**src/rtl/card_select_ctrl.sv**
```systemverilog
// Board selection mask controller: turns a mouse click into a board cell index
// and toggles that cell's selection, keeping a running count of selected cells.
module card_select_ctrl #(
    parameter int          MAX_SEL    = 16,
    parameter logic [5:0]  EMPTY_CODE = 6'd54
) (
    input  logic           clk,
    input  logic           rst,
    input  logic [9:0]     mouse_x,
    input  logic [9:0]     mouse_y,
    input  logic           click,
    input  logic           clear,
    input  logic [863:0]   map,
    output logic [143:0]   sel_card,
    output logic [7:0]     sel_cnt,
    output logic           busy,
    output logic [7:0]     hit_pos,
    output logic           reject
);

    typedef enum logic [1:0] {
        S_IDLE   = 2'd0,
        S_DECODE = 2'd1,
        S_CHECK  = 2'd2,
        S_APPLY  = 2'd3
    } state_t;

    state_t         state_q, state_d;
    logic [9:0]     mx_q, mx_d;
    logic [9:0]     my_q, my_d;
    logic           valid_q, valid_d;
    logic [7:0]     pos_q, pos_d;
    logic [143:0]   sel_q, sel_d;
    logic [7:0]     cnt_q, cnt_d;
    logic           busy_q, busy_d;
    logic [7:0]     hit_q, hit_d;
    logic           reject_q, reject_d;
    logic [5:0]     cell_code_s;
    logic           reject_cond_s;

    // Same geometry as the display stage: 32-px columns, 46-px row bands with
    // a wider gap between the upper and lower halves. Invalid cells report pos 0.
    function automatic logic [8:0] decode_cell(input logic [9:0] mx, input logic [9:0] my);
        logic       col_v;
        logic [4:0] col;
        logic       row_v;
        logic [2:0] row;
        logic [7:0] pos;
        col_v = (mx >= 10'd32) && (mx < 10'd608);
        col   = 5'((mx - 10'd32) >> 5);
        row_v = 1'b1;
        if (my >= 10'd19 && my < 10'd65) begin
            row = 3'd0;
        end else if (my >= 10'd74 && my < 10'd120) begin
            row = 3'd1;
        end else if (my >= 10'd129 && my < 10'd175) begin
            row = 3'd2;
        end else if (my >= 10'd184 && my < 10'd230) begin
            row = 3'd3;
        end else if (my >= 10'd239 && my < 10'd285) begin
            row = 3'd4;
        end else if (my >= 10'd294 && my < 10'd340) begin
            row = 3'd5;
        end else if (my >= 10'd360 && my < 10'd406) begin
            row = 3'd6;
        end else if (my >= 10'd415 && my < 10'd461) begin
            row = 3'd7;
        end else begin
            row_v = 1'b0;
            row   = 3'd0;
        end
        pos = {3'b000, col} + ({5'b00000, row} * 8'd18);
        if (col_v && row_v) begin
            return {1'b1, pos};
        end else begin
            return 9'd0;
        end
    endfunction

    assign cell_code_s   = map[int'(pos_q) * 6 +: 6];
    assign reject_cond_s = !valid_q || (cell_code_s == EMPTY_CODE) ||
                           (!sel_q[pos_q] && (cnt_q == 8'(MAX_SEL)));

    // Next-state and datapath; clear overrides everything including a pending toggle.
    always_comb begin
        state_d  = state_q;
        mx_d     = mx_q;
        my_d     = my_q;
        valid_d  = valid_q;
        pos_d    = pos_q;
        sel_d    = sel_q;
        cnt_d    = cnt_q;
        hit_d    = hit_q;
        reject_d = 1'b0;
        if (clear) begin
            state_d = S_IDLE;
            sel_d   = 144'd0;
            cnt_d   = 8'd0;
        end else begin
            case (state_q)
                S_IDLE: begin
                    if (click) begin
                        mx_d    = mouse_x;
                        my_d    = mouse_y;
                        state_d = S_DECODE;
                    end else begin
                        state_d = S_IDLE;
                    end
                end
                S_DECODE: begin
                    {valid_d, pos_d} = decode_cell(mx_q, my_q);
                    state_d          = S_CHECK;
                end
                S_CHECK: begin
                    if (reject_cond_s) begin
                        reject_d = 1'b1;
                        state_d  = S_IDLE;
                    end else begin
                        hit_d   = pos_q;
                        state_d = S_APPLY;
                    end
                end
                S_APPLY: begin
                    sel_d[hit_q] = ~sel_q[hit_q];
                    if (sel_q[hit_q]) begin
                        cnt_d = cnt_q - 8'd1;
                    end else begin
                        cnt_d = cnt_q + 8'd1;
                    end
                    state_d = S_IDLE;
                end
                default: begin
                    state_d = S_IDLE;
                end
            endcase
        end
        busy_d = (state_d == S_DECODE) || (state_d == S_CHECK);
    end

    // State and output registers.
    always_ff @(posedge clk or negedge rst) begin
        if (!rst) begin
            state_q  <= S_IDLE;
            mx_q     <= 10'd0;
            my_q     <= 10'd0;
            valid_q  <= 1'b0;
            pos_q    <= 8'd0;
            sel_q    <= 144'd0;
            cnt_q    <= 8'd0;
            busy_q   <= 1'b0;
            hit_q    <= 8'd0;
            reject_q <= 1'b0;
        end else begin
            state_q  <= state_d;
            mx_q     <= mx_d;
            my_q     <= my_d;
            valid_q  <= valid_d;
            pos_q    <= pos_d;
            sel_q    <= sel_d;
            cnt_q    <= cnt_d;
            busy_q   <= busy_d;
            hit_q    <= hit_d;
            reject_q <= reject_d;
        end
    end

    assign sel_card = sel_q;
    assign sel_cnt  = cnt_q;
    assign busy     = busy_q;
    assign hit_pos  = hit_q;
    assign reject   = reject_q;

endmodule

```
**config.mk**
```make
export PLATFORM = ihp-sg13g2
export DESIGN_NAME = card_select_ctrl
export DESIGN_NICKNAME = d
export VERILOG_FILES = /design/src/rtl/card_select_ctrl.sv
export SDC_FILE = /design/constraint.sdc
export NUM_CORES = 1
export LEC_CHECK = 0
export ABC_AREA = 1
export BUFFER_PORTS_ARGS = -buffer_cell sg13g2_buf_2
export CAP_MARGIN = 20
export CORE_AREA = 20 20 337 340
export CTS_CLUSTER_SIZE = 7
export DETAILED_ROUTE_END_ITERATION = 16
export DIE_AREA = 0 0 357 360
export GPL_TIMING_DRIVEN = 1
export SLEW_MARGIN = 20
export SYNTH_ARGS = -nofsm -noshare
export SYNTH_HDL_FRONTEND = slang
export SYNTH_SLANG_ARGS = --single-unit
```
**constraint.sdc**
```tcl
create_clock -name clk -period 6 [get_ports clk]
set_input_delay 1.2 -clock clk [delete_from_list [all_inputs] [get_ports clk]]
set_output_delay 1.2 -clock clk [all_outputs]
set_load 0.03 [all_outputs]
```
## After elaboration in Yosys (flattened, before gate mapping)

Cells that the tools add are included.

| storage, ports and cells | value |
|---|---|
| flip-flop bits (word level) | 193 |
| logic and storage cells | 110 |
| output and inout bits | 162 |

| operators by class | value |
|---|---|
| multipliers | 2 |
| add/sub/neg operators | 4 |
| reductions and logical operators | 22 |
| $lt $le $gt $ge | 21 |
| eq/ne operators | 7 |
| multiplexer cells | 40 |
| bitwise gates (word level) | 3 |
| shift operators | 1 |

Operator list:

| cell | count |
|---|---|
| $shiftx A864 B12 Y6 | 1 |
| $mux W144 | 2 |
| $bwmux W144 | 1 |
| $lt A10 B9 Y1 const B | 4 |
| $ge A10 B8 Y1 const B | 3 |
| $ge A10 B9 Y1 const B | 3 |
| $mux W3 | 10 |
| $mux W8 | 3 |
| $lt A10 B7 Y1 const B | 2 |
| $lt A10 B8 Y1 const B | 2 |
| $lt A8 B9 Y1 const B | 2 |
| $mux W1 | 17 |
| $bmux W1 S8 | 2 |
| $logic_and A1 B1 Y1 | 12 |
| $ge A10 B5 Y1 const B | 1 |
| $ge A10 B6 Y1 const B | 1 |
| $ge A10 B7 Y1 const B | 1 |
| $lt A10 B10 Y1 const B | 1 |
| $mul A8 B2 Y10 const B | 1 |
| $sub A10 B6 Y10 const B | 1 |
| $mux W9 | 1 |
| $add A5 B8 Y8 | 1 |
| $add A8 B1 Y8 const B | 1 |
| $demux W1 S8 | 1 |
| other kinds (16) | 26 |

## Depth between registers and ports, before layout

Gate-level depths: netlist (run 1).

| logic depth | value |
|---|---|
| depth after elaboration | 15 |
| depth in mapped cells | 28 |
| mapped depth without buffers | 23 |

## Worst setup path after synthesis (run 1)

Ideal clock, no wire load.

| path | value |
|---|---|
| path type | in2reg |
| start point | input port map[770] |
| end point | register hit_q[6] (netlist: hit_pos[6]) |
| library setup time | 0.118 ns |
| stages on the path | 19 |
| data required time | 5.882 ns |
| slack | 3.521 ns |
| arrival | 2.361 ns |
| path buffers | 2 |
| cells stage by stage | inv_1 > o21ai_1 > a21oi_1 > o21ai_1 > o21ai_1 > nand2_1 > nand3_1 > nor2b_2 > a21oi_1 > o21ai_1 > nand3_1 > nand2_1 > nand3_1 > and2_1 > buf_4 > nand2_1 > buf_4 > nand2_1 > nand2_1 |

| on the way | value |
|---|---|
| longest elaborated chain between the ends | 6 |

Ends and longest elaborated chain:

| what | line | text |
|---|---|---|
| start: declaration | 13 | `input logic [863:0] map,` |
| $shiftx A864 B12 Y6 | 80 | `assign cell_code_s = map[int'(pos_q) * 6 +: 6];` |
| $eq A6 B6 Y1 | 81 | `assign reject_cond_s = !valid_q \|\| (cell_code_s == EMPTY_CODE) \|\|` |
| $logic_or A1 B1 Y1 (2 in series) | 81 |  |
| $not A1 Y1 (no line) | -- |  |
| $reduce_and A3 Y1 (no line) | -- |  |
| end signal: assignment | 162 | `hit_q <= hit_d;` |
| end: declaration | 36 | `logic [7:0] hit_q, hit_d;` |

No other way between the ends.
A chain may end at the register's enable or synchronous reset.

## Worst setup path in the final report (run 1)

| path | value |
|---|---|
| start point | register hit_q[1] (netlist: hit_pos[1]) |
| end point | register sel_q[25] (netlist: sel_card[25]) |

| on the way | value |
|---|---|
| longest elaborated chain between the ends | 7 |
| elaborated cells on any way between the ends | 11 |

Ends and longest elaborated chain:

| what | line | text |
|---|---|---|
| $lt A8 B9 Y1 (not written as such) or $ge A8 B1 Y1 (tied branches) | 124 | `sel_d[hit_q] = ~sel_q[hit_q];` |
| $logic_and A1 B1 Y1 (not written as such) | 124 |  |
| $mux W1 (not written as such) | 124 |  |
| $demux W1 S8 | 124 |  |
| $bwmux W144 * | 124 |  |
| $mux W144 * | 100 | `case (state_q)` |
| $mux W144 * | 95 | `if (clear) begin` |
| end signal: assignment | 159 | `sel_q <= sel_d;` |
| end: declaration | 33 | `logic [143:0] sel_q, sel_d;` |

Mark *: on every way between the ends. The rest lies on a longest branch, timed or not. The select of a mux whose other input is x is not followed.

==> reports/qor.txt, run 1 <==
Crit end category - flip-flop
PostCTS Resize Cnt - 0
Area occupied by multi-input gates - 22100 µm²
Core area - 99390 µm²
Die Width - 357 µm
Post-synthesis xor/xnor area fraction - 0.003619
DRC Markers - 0
Mapped Nets - 4016
Top_reg_cell synth - dfrbpq_1
Synth Cell Area - 36090 µm²
Final Max Tran Viols - 0
Register area share after synthesis - 0.2552
Root buffer cell - buf_16
MaxCap Viol Count - 0
CP max FO - 8
Hold buffers post-CTS - 0
Cell count after synthesis - 3128
Power Dens Cells - 133.1 nW/µm²
Number of DRC markers in iteration 0 - 2389
Ant. Diodes - 0
CTS clock-pin slew for the worst setup and hold paths - 20 ps
Grt total ovfl - 0
Sequential power share - 0.296
H-tree levels - 5
First-pass GRT wire length - 231700 µm
RD Place Congestion - 0.7243
Final Skew - 15.86 ps
FF-to-FF setup slack - 2320 ps
Max Freq - 272.0 MHz
Status - finished with violations
Setup Viol. Count Final - 0
DIE AREA - 128500 µm²
Post-Layout Inst Area - 47270 µm²
DP Area - 45030 µm²
Sinks on Clock Net - 188
Final setup TNS - 0 ps
Clock latency on the worst-skew pair - 310 ps
Die Ht - 360 µm
Power share of the combinational group - 0.440
GR Util All Layers - 0.1662
Main combinational cell family by area after synthesis - simple AND/OR/NAND/NOR gates
Area Overhead vs Synth - 30.98%
Sw Pwr - 2.410 mW
Most common cell in the netlist - nand3_1
Switching part of the total power - 0.3831
Final hold vios - 0
Via count - 27.60k
Multiplexer area fraction after synthesis - 0.004022
Peak supply drop - 4.225 mV
Max-fanout violation count - 1
Post-synthesis simple-gate area fraction - 0.4099
P_int - 3.877 mW
Worst hold start - valid_q
Hold EP - valid_q
Storage cell area - 9210 µm²
Drt first pass iters - 5
Drt via density - 6.375
Worst-Margin Slew - 518.5 ps
Compound-Gate Fraction of Synth Area - 0.1946
Minimum clock period - 3677 ps
Post-synth top area share - 0.2552
Vias in the first global route - 26.06k
CTS Buf Count - 49
Failing checks - fanout limit
Core Util, Final - 0.4756
Relative slew slack - 0.7932
Worst EP arrival - 3840 ps
Crit path launch type - flip-flop
RSZ-0062 raised after global routing - no
Yosys reg bits - 188
Post-CTS setup buffers - 0
Synth Warn # - 1
Clk pwr share - 0.264
Fillcell total - 6411
WP data required - 6160 ps
Max clock buf depth - 3
Hold Path Depth - 2
DP HPWL - 149600 µm
Total Nets Final - 5216
FF-to-FF End - sel_card[25]
Buffers on Ports - 1044
Tot Pwr - 6.290 mW
TritonCTS clock tree - done
Launching point of the worst reg2reg path - hit_pos[1]
LEAKAGE - 3483 nW
Wirelength per Cell - 39.87 µm
Post-synth cell types - 35
Wirelength, routed - 172600 µm
Post-Syn Area per Cell - 11.54 µm²
Initial Util - 0.3631
Share of cells above drive strength 1 - 0.3067
Initial antenna violation count - 4
Hold Path Class - flip-flop to flip-flop
Top Ports - 1050
Antenna-violating nets left - 0
Classification of the worst setup path - flip-flop to flip-flop
Most frequent cells after synthesis - 497 x nand3_1, 385 x o21ai_1, 323 x a21oi_1, 260 x inv_1, 260 x nor2_1
Synth area leaders - dfrbpq_1 26%, nand3_1 12%, o21ai_1 9.7%
Final period utilization - 0.6128
Largest net degree at the start of global routing - 17
Tap cells - 0
Post-synth top area cell - dfrbpq_1
# rows - 83
Worst-case reg-to-reg path depth - 23
-- power by group through the flow --
stage | logic, mW | registers, mW | clock network [mW]
after floorplan | 1.94 | 1.84 | 0
after global placement | 2.70 | 1.87 | 0
after detailed placement | 2.71 | 1.87 | 0
after CTS | 2.73 | 1.86 | 1.66
after global routing | 3.02 | 1.87 | 1.72
final | 2.77 | 1.86 | 1.66
-- worst max-delay path by stage --
stage	slack [ps]	start	endpoint	depth (start not counted)
4_1_cts	2410	hit_pos[1]	sel_card[25]	23
2_1_floorplan	3520	map[770]	hit_pos[6]	19
3_5_place_dp	2420	hit_pos[1]	sel_card[41]	23
3_3_place_gp	2450	hit_pos[1]	sel_card[86]	23
6_report	2320	hit_pos[1]	sel_card[25]	23
5_1_grt	2110	hit_pos[1]	sel_card[25]	23
-- metrics by stage --
stage	setup WS, ps	hold slack (ps)	instances
detailed placement	2421	299.6	4277
finish	2323	310.5	4330
floorplan	3521	281.8	3128
global placement	2451	297.2	4277
CTS	2405	308.5	4330
global route	2113	339.3	4330
-- critical path, stage by stage (launching register included) --
cell	delay, ps
dfrbpq_1	320
buf_1	350
inv_16	70
nor2_2	210
buf_1	210
buf_1	260
nand2_2	100
nand2_2	60
nor2_2	40
nor2_2	60
nor2_2	50
nand2_2	40
nand2_2	80
and2_1	100
nand2_2	80
nor2_2	60
inv_2	80
buf_1	250
buf_1	230
buf_1	230
buf_1	160
buf_1	180
buf_1	210
a21oi_1	90
-- layer usage --
metal | routed length (µm) | global-route usage
Metal4 | 14030 | 0.01562
Metal3 | 80570 | 0.2753
Metal5 | 1286 | 0.003371
Metal2 | 76740 | 0.3807
-- registers in the layout, indices dropped and copies added (netlist names) --
name,cells
valid_q,1
mx_q,5
my_q,10
pos_q,8
sel_cnt,8
hit_pos,8
state_q,2
busy,1
reject,1
sel_card,144
-- area by class of cell --
cell class | count | share of cell area
clock inverters | 4 | 0.0004606
clock buffers | 49 | 0.04702
inverters | 272 | 0.03301
flip-flops and latches | 188 | 0.1948
multi-input cells | 2402 | 0.4674
repair buffers | 1415 | 0.2573
-- cell usage in the layout (no fill, tap or decap), types with 8 or more instances in the layout --
cell type  Yosys  routed
xnor2_1        8       8
nand3b_1     113     113
buf_1         87     371
nand3_1      497     497
a221oi_1      14      14
nand2b_1     229     229
o21ai_1      385     385
nor2_2        83      83
buf_16         8      49
nor3_1        44      44
nor2_1       260     260
inv_1        260     264
mux2_1         8       8
a21o_1        12      12
buf_2         99    1044
a21oi_1      323     323
nand4_1       15      15
nand2_2      132     132
nand2_1      216     216
dfrbpq_1     188     188
nor2b_1       17      17
a22oi_1       20      20
inv_2          9       9
-- kinds of logic (layout without fill, tap and decap cells) --
| group | Yosys count | in the layout |
|---|---|---|
| DFF | 188 | 188 |
| buffers and inverters | 538 | 1740 |
| xor gates and xnor gates | 9 | 9 |
| and+or+nand+nor | 1629 | 1629 |
| AOI/OAI and AO/OA | 756 | 756 |
| muxes | 8 | 8 |
Note: power is estimated with default switching activity, not from simulation.
==> run 2: changes to the inputs <==
ABC_AREA = 0   (was 1)
CORE_AREA = 20 20 343 346   (was 20 20 337 340)
DIE_AREA = 0 0 363 366   (was 0 0 357 360)
clock period = 3.7 ns   (was 6 ns; I/O delays follow)
==> run 2 against run 1 <==
Compared with the run above: the flow still finishes with violations (fanout limit); sequential share of layout area grew 1.3 points; via count down 16%; core utilization down 4.8 points; highest routed layer unchanged.
==> reports/qor.txt, run 2 <==
Status - finished with violations
Failing checks - fanout limit
Number of DRC markers in iteration 0 - 2315 (-3.1%)
Post-CTS setup buffers - 0 (unchanged)
Max-fanout violation count - 1 (unchanged)
Wirelength per Cell - 49.94 µm (+25%)
DIE AREA - 132900 µm² (+3.4%)
Final hold vios - 0 (unchanged)
FF-to-FF setup slack - 520 ps (-1810 ps)
Share of cells above drive strength 1 - 0.3464 (+0.03975)
Tot Pwr - 9.631 mW (+53%)
Antenna-violating nets left - 0 (unchanged)
Drt first pass iters - 7 (+2)
Root buffer cell - buf_16
First-pass GRT wire length - 213100 µm (-8.0%)
GR Util All Layers - 0.1507 (-0.01550)
Crit end category - flip-flop
Core Util, Final - 0.4279 (-0.04772)
Final Max Tran Viols - 0 (unchanged)
Final period utilization - 0.8604 (+0.2476)
Crit path launch type - flip-flop
Die Width - 363 µm (+1.7%)
Worst-Margin Slew - 815.3 ps (+296.8 ps)
Worst EP arrival - 3350 ps (-490 ps)
Commonest non-fill, non-tap cell in the layout - buf_2
Worst-case reg-to-reg path depth - 15 (-35%)
Initial antenna violation count - 9 (+5)
CTS Buf Count - 49 (unchanged)
Relative slew slack - 0.6749 (-0.1184)
Clock latency on the worst-skew pair - 300 ps (about the same)
Max reg flops - 144 (unchanged)
Die Ht - 366 µm (+1.7%)
Wirelength, routed - 162600 µm (-5.8%)
Most frequent cells after synthesis - 247 x o21ai_1, 204 x a21oi_1, 188 x dfrbpq_1, 185 x nand3_1, 182 x mux4_1
Post-Syn Area per Cell - 15.91 µm² (+38%)
Tap cells - 0 (unchanged)
Post-synth top area cell - dfrbpq_1
Storage cell area - 9210 µm² (unchanged)
DP Area - 42090 µm² (-6.5%)
Grt total ovfl - 0 (unchanged)
# rows - 85 (+2.4%)
Fillcell total - 6448 (+0.58%)
Crit. Startpoint - pos_q[2]
Top Ports - 1050 (unchanged)
Max Freq - 314.1 MHz (+15%)
Yosys reg bits - 188 (unchanged)
MaxCap Viol Count - 0 (unchanged)
Final Skew - 17.45 ps (+1.590 ps)
Minimum clock period - 3183 ps (-493.3 ps)
Setup Viol. Count Final - 0 (unchanged)
Largest net degree at the start of global routing - 17 (unchanged)
RD Place Congestion - 0.7396 (+2.1%)
Setup crit end - hit_pos[3]
Register area share after synthesis - 0.2769 (+0.02174)
H-tree levels - 5 (unchanged)
Total Nets Final - 4139 (-21%)
TritonCTS clock tree - done
Max clock buf depth - 3 (unchanged)
LEAKAGE - 3968 nW (+14%)
Peak supply drop - 13.33 mV (+220%)
DP HPWL - 141600 µm (-5.4%)
Cell count after synthesis - 2090 (-33%)
Vias in the first global route - 22.04k (-15%)
Synth area leaders - dfrbpq_1 28%, mux4_1 21%, o21ai_1 6.7%
Synth Cell Area - 33260 µm² (-7.8%)
WP data required - 3870 ps (-2290 ps)
Buffers on Ports - 1044 (unchanged)
Mapped Nets - 2978 (-26%)
CP max FO - 7 (-1)
Post-synth top area share - 0.2769 (+0.02174)
Commonest cells after routing, fill and taps aside - 1064 x buf_2, 306 x buf_1, 247 x o21ai_1
DRC Markers - 0 (unchanged)
Via count - 23.14k (-16%)
Top_reg_cell synth - dfrbpq_1
Worst Hold Slack - 313.5 ps (+3.026 ps)
RSZ-0062 raised after global routing - no
Hold buffers post-CTS - 0 (unchanged)
Classification of the worst setup path - flip-flop to flip-flop
Post-synth cell types - 35 (unchanged)
Final setup TNS - 0 ps (unchanged)
Area Overhead vs Synth - 33.33%
FF-to-FF End - hit_pos[3]
Launching point of the worst reg2reg path - pos_q[2]
PostCTS Resize Cnt - 0 (unchanged)
Core area - 103600 µm² (+4.3%)
Area occupied by multi-input gates - 20570 µm² (-6.9%)
Most common cell in the netlist - o21ai_1
Synth Warn # - 1 (unchanged)
Sinks on Clock Net - 188 (unchanged)
Power Dens Cells - 217.2 nW/µm² (+63%)
Drt via density - 7.106 (+11%)
Hold Path Class - flip-flop to flip-flop
CTS clock-pin slew for the worst setup and hold paths - 20 ps (about the same)
Initial Util - 0.3209 (-0.04221)
Post-Layout Inst Area - 44350 µm² (-6.2%)
[run 2: kinds of logic (layout without fill, tap and decap cells)]
family                    after synthesis  in the layout  synth area share
AOI/OAI and AO/OA                     568            568            0.1676
xor gates and xnor gates               20             20          0.008728
DFF                                   188            188            0.2769
and+or+nand+nor                       752            752            0.2068
buffers and inverters                 331           1494            0.1047
muxes                                 231            231            0.2352
other                                   0              3                 0
[run 2: final cells by class]
type                            instances  area share
Antenna cell                            3   0.0003682
Clock buffer                           49     0.05012
Clock inverter                          4   0.0004910
Inverter                               67    0.008305
Multi-Input combinational cell       1571      0.4638
Sequential cell                       188      0.2077
Timing Repair Buffer                 1374      0.2693
[run 2: worst min path at each step]
stage | start | to | depth (start not counted) | slack [ps]
final | valid_q | valid_q | 2 | 310
after global routing | valid_q | valid_q | 2 | 350
after CTS | valid_q | valid_q | 2 | 330
after detailed placement | valid_q | valid_q | 2 | 320
after global placement | valid_q | valid_q | 2 | 320
after floorplan | valid_q | valid_q | 2 | 270
[run 2: critical path, cell delays in order, from the launching register on]
cell and delay [ps]:
dfrbpq_1 310, buf_2 180, buf_2 150, buf_1 180, buf_1 170, nor2b_1 160
a221oi_1 110, nor3_1 130, o21ai_1 110, o21ai_1 80, nand3_1 130, nand4_1 90
nand4_1 370, o21ai_1 490, buf_2 220, mux2_1 170
[run 2: report_power, final]
| part | internal (mW) | switching, mW | total, mW |
|---|---|---|---|
| combinational | 2.04 | 1.96 | 3.99 |
| clock | 1.92 | 0.763 | 2.69 |
| sequential | 2.86 | 0.0931 | 2.95 |
| total | 6.82 | 2.81 | 9.63 |
[run 2: per-stage QoR]
stage / setup slack (ps) / instances
after detailed placement: 512.6 / 3200
after floorplan: 1592 / 2090
after global placement: 544.1 / 3200
after global routing: 262.3 / 3256
after CTS: 486.3 / 3253
final: 516.6 / 3256
[run 2: layer usage]
metal	global-route usage	wire (µm)	up-vias
Metal1	-	-	10410
Metal3	0.2341	71090	1423
Metal2	0.3606	76650	11260
Metal5	0.002785	1037	-
Metal4	0.02004	13830	54
==> run 3: changes to the inputs <==
clock period = 3.65 ns   (was 3.7 ns; I/O delays follow)
==> run 3 against run 2 <==
Compared with the run above: cell count down 0.77%; core utilization down 0.18 points; first-iteration DRC count down 12%; design area down 0.41%; clock power up 2%; combinational power about the same; non-clock buffer count down 26; the run still ends with fanout limit unresolved; critical path type unchanged; die area unchanged; fmax up 3.3%; highest routed layer unchanged; wire length down 0.27%.
==> reports/qor.txt, run 3 (synthesis results as in run 2) <==
Largest net degree at the start of global routing - 17 (unchanged)
Core area - 103600 µm² (unchanged)
Crit-path cells - buf_2 -> buf_8 -> buf_1 -> buf_1 -> buf_1 -> mux4_1 -> mux2_1 -> a22oi_1 -> nand3_1 -> o21ai_1 -> o21ai_1 -> nand4_1 -> o21ai_1 -> buf_1 -> mux2_1
Final period utilization - 0.8442 (-0.01622)
Core Util, Final - 0.4261 (-0.001768)
Switching part of the total power - 0.2922 (+0.0003221)
Drt first pass iters - 5 (-2)
GR Util All Layers - 0.1498 (-0.0008212)
Share of cells above drive strength 1 - 0.3502 (+0.003721)
CP max FO - 8 (+1)
Initial Util - 0.3209 (unchanged)
Worst slack, placed - 568.7 ps (+56.11 ps)
Crit path launch type - flip-flop
Die Width - 363 µm (unchanged)
Die Ht - 366 µm (unchanged)
RSZ-0062 raised after global routing - no
Peak supply drop - 4.473 mV (-66%)
Fillcell total - 6468 (+0.31%)
Number of DRC markers in iteration 0 - 2030 (-12%)
Sinks on Clock Net - 188 (unchanged)
Top Ports - 1050 (unchanged)
Max Freq - 324.5 MHz (+3.3%)
CTS clock-pin slew for the worst setup and hold paths - 20 ps (about the same)
Classification of the worst setup path - flip-flop to flip-flop
Initial antenna violation count - 9 (unchanged)
Max-fanout violation count - 1 (unchanged)
CTS Buf Count - 49 (unchanged)
Wirelength, routed - 162200 µm (-0.27%)
P_int - 6.895 mW (+1.2%)
Crit path top cell by count - buf_1
Final Max Tran Viols - 0 (unchanged)
H-tree levels - 5 (unchanged)
# rows - 85 (unchanged)
Status - finished with violations
Worst-Margin Slew - 803.0 ps (-12.29 ps)
Hold Path Class - flip-flop to flip-flop
Commonest non-fill, non-tap cell in the layout - buf_2
Tap cells - 0 (unchanged)
Final Skew - 10.31 ps (-7.139 ps)
RD Place Congestion - 0.7377 (-0.26%)
Worst path slowest cell - dfrbpq_1
Final non-filler cell total - 3231 (-0.77%)
Total Nets Final - 4113 (-0.63%)
Relative slew slack - 0.6798 (+0.004900)
PostCTS Resize Cnt - 0 (unchanged)
TritonCTS clock tree - done
Post-Layout Inst Area - 44160 µm² (-0.41%)
Root buffer cell - buf_16
Worst Hold Slack - 317.3 ps (+3.802 ps)
Post-CTS setup buffers - 0 (unchanged)
Setup Viol. Count Final - 0 (unchanged)
Sequential power share - 0.307 (about the same)
Final worst setup slack - 568.8 ps (+52.23 ps)
Power share of the combinational group - 0.411 (-0.004)
Final setup TNS - 0 ps (unchanged)
DP HPWL - 140600 µm (-0.71%)
FF-to-FF setup slack - 570 ps (+50 ps)
Tot Pwr - 9.746 mW (+1.2%)
Grt total ovfl - 0 (unchanged)
Crit-path max cell delay - 350 ps (-140 ps)
MaxCap Viol Count - 0 (unchanged)
Dpl cells - 3174 (-0.81%)
Via count - 22.92k (-0.94%)
Worst EP arrival - 3260 ps (-90 ps)
Vias in the first global route - 21.89k (-0.68%)
Commonest cells after routing, fill and taps aside - 1068 x buf_2, 277 x buf_1, 247 x o21ai_1
Failing checks - fanout limit
Hold buffers post-CTS - 0 (unchanged)
Clock latency on the worst-skew pair - 300 ps (about the same)
Minimum clock period - 3081 ps (-102.2 ps)
Wirelength per Cell - 50.19 µm (+0.50%)
Crit end category - flip-flop
Final hold vios - 0 (unchanged)
DIE AREA - 132900 µm² (unchanged)
LEAKAGE - 3977 nW (+0.22%)
Buffers on Ports - 1044 (unchanged)
First-pass GRT wire length - 212000 µm (-0.48%)
Max clock buf depth - 3 (unchanged)
Power Dens Cells - 220.7 nW/µm² (+1.6%)
WP data required - 3830 ps (-40 ps)
Max reg flops - 144 (unchanged)
Clk pwr share - 0.282 (+0.003)
Sw Pwr - 2.848 mW (+1.3%)
DP Area - 41900 µm² (-0.45%)
DRC Markers - 0 (unchanged)
Antenna-violating nets left - 0 (unchanged)
Area Overhead vs Synth - 32.78%
Drt via density - 7.093 (-0.18%)
==> run 3: changes by cell type in the layout (fill, tap and decap cells not counted) <==
cell	previous run	this run
antennanp	3	4
buf_1	306	277
buf_2	1064	1068
buf_4	3	2
==> run 3: worst paths after layout <==
kind | endpoint | startpoint | cells after the start
setup reg to reg | hit_pos[4] | pos_q[2] | 15
hold / removal | valid_q | valid_q | 2
min in group asynchronous | sel_card[25] | rst | 1
hold reg to reg | valid_q | valid_q | 2
max in group asynchronous | sel_card[45] | rst | 5
setup / recovery | hit_pos[4] | pos_q[2] | 15
==> run 3: layout make-up <==
cell class              instances  area (µm²)  share of cell area
flip-flops and latches        188        9210              0.2085
repair buffers               1348       11750              0.2661
multi-input cells            1571       20570              0.4657
diodes                          4       21.77           0.0004930
clock buffers                  49        2223             0.05033
clock inverters                 4       21.77           0.0004930
inverters                      67       368.3            0.008340
==> run 3: per-layer routing <==
layer | part of all wire | global-route usage | vias up | routed length, µm
Metal1 | - | - | 10350 | -
Metal2 | 0.48 | 0.3568 | 11180 | 77760
Metal3 | 0.44 | 0.2357 | 1319 | 71430
Metal4 | 0.073 | 0.01803 | 73 | 11870
Metal5 | 0.0068 | 0.002913 | - | 1104
==> run 3: worst max-delay path: cells and delay by family, from the launching register on <==
family                 cells  cell delay [ps]
DFF                        1              350
AOI/OAI and AO/OA          4              480
and+or+nand+nor            2              390
buffers and inverters      6             1170
muxes                      3              560
==> run 3: power groups by stage <==
stage | Clock (mW) | Combinational [mW] | Sequential, mW
final | 2.75 | 4.01 | 2.99
after global routing | 2.82 | 4.27 | 3.01
after CTS | 2.74 | 4.00 | 3.00
after detailed placement | 0 | 3.98 | 3.02
after global placement | 0 | 3.97 | 3.02
after floorplan | 0 | 3.06 | 2.94
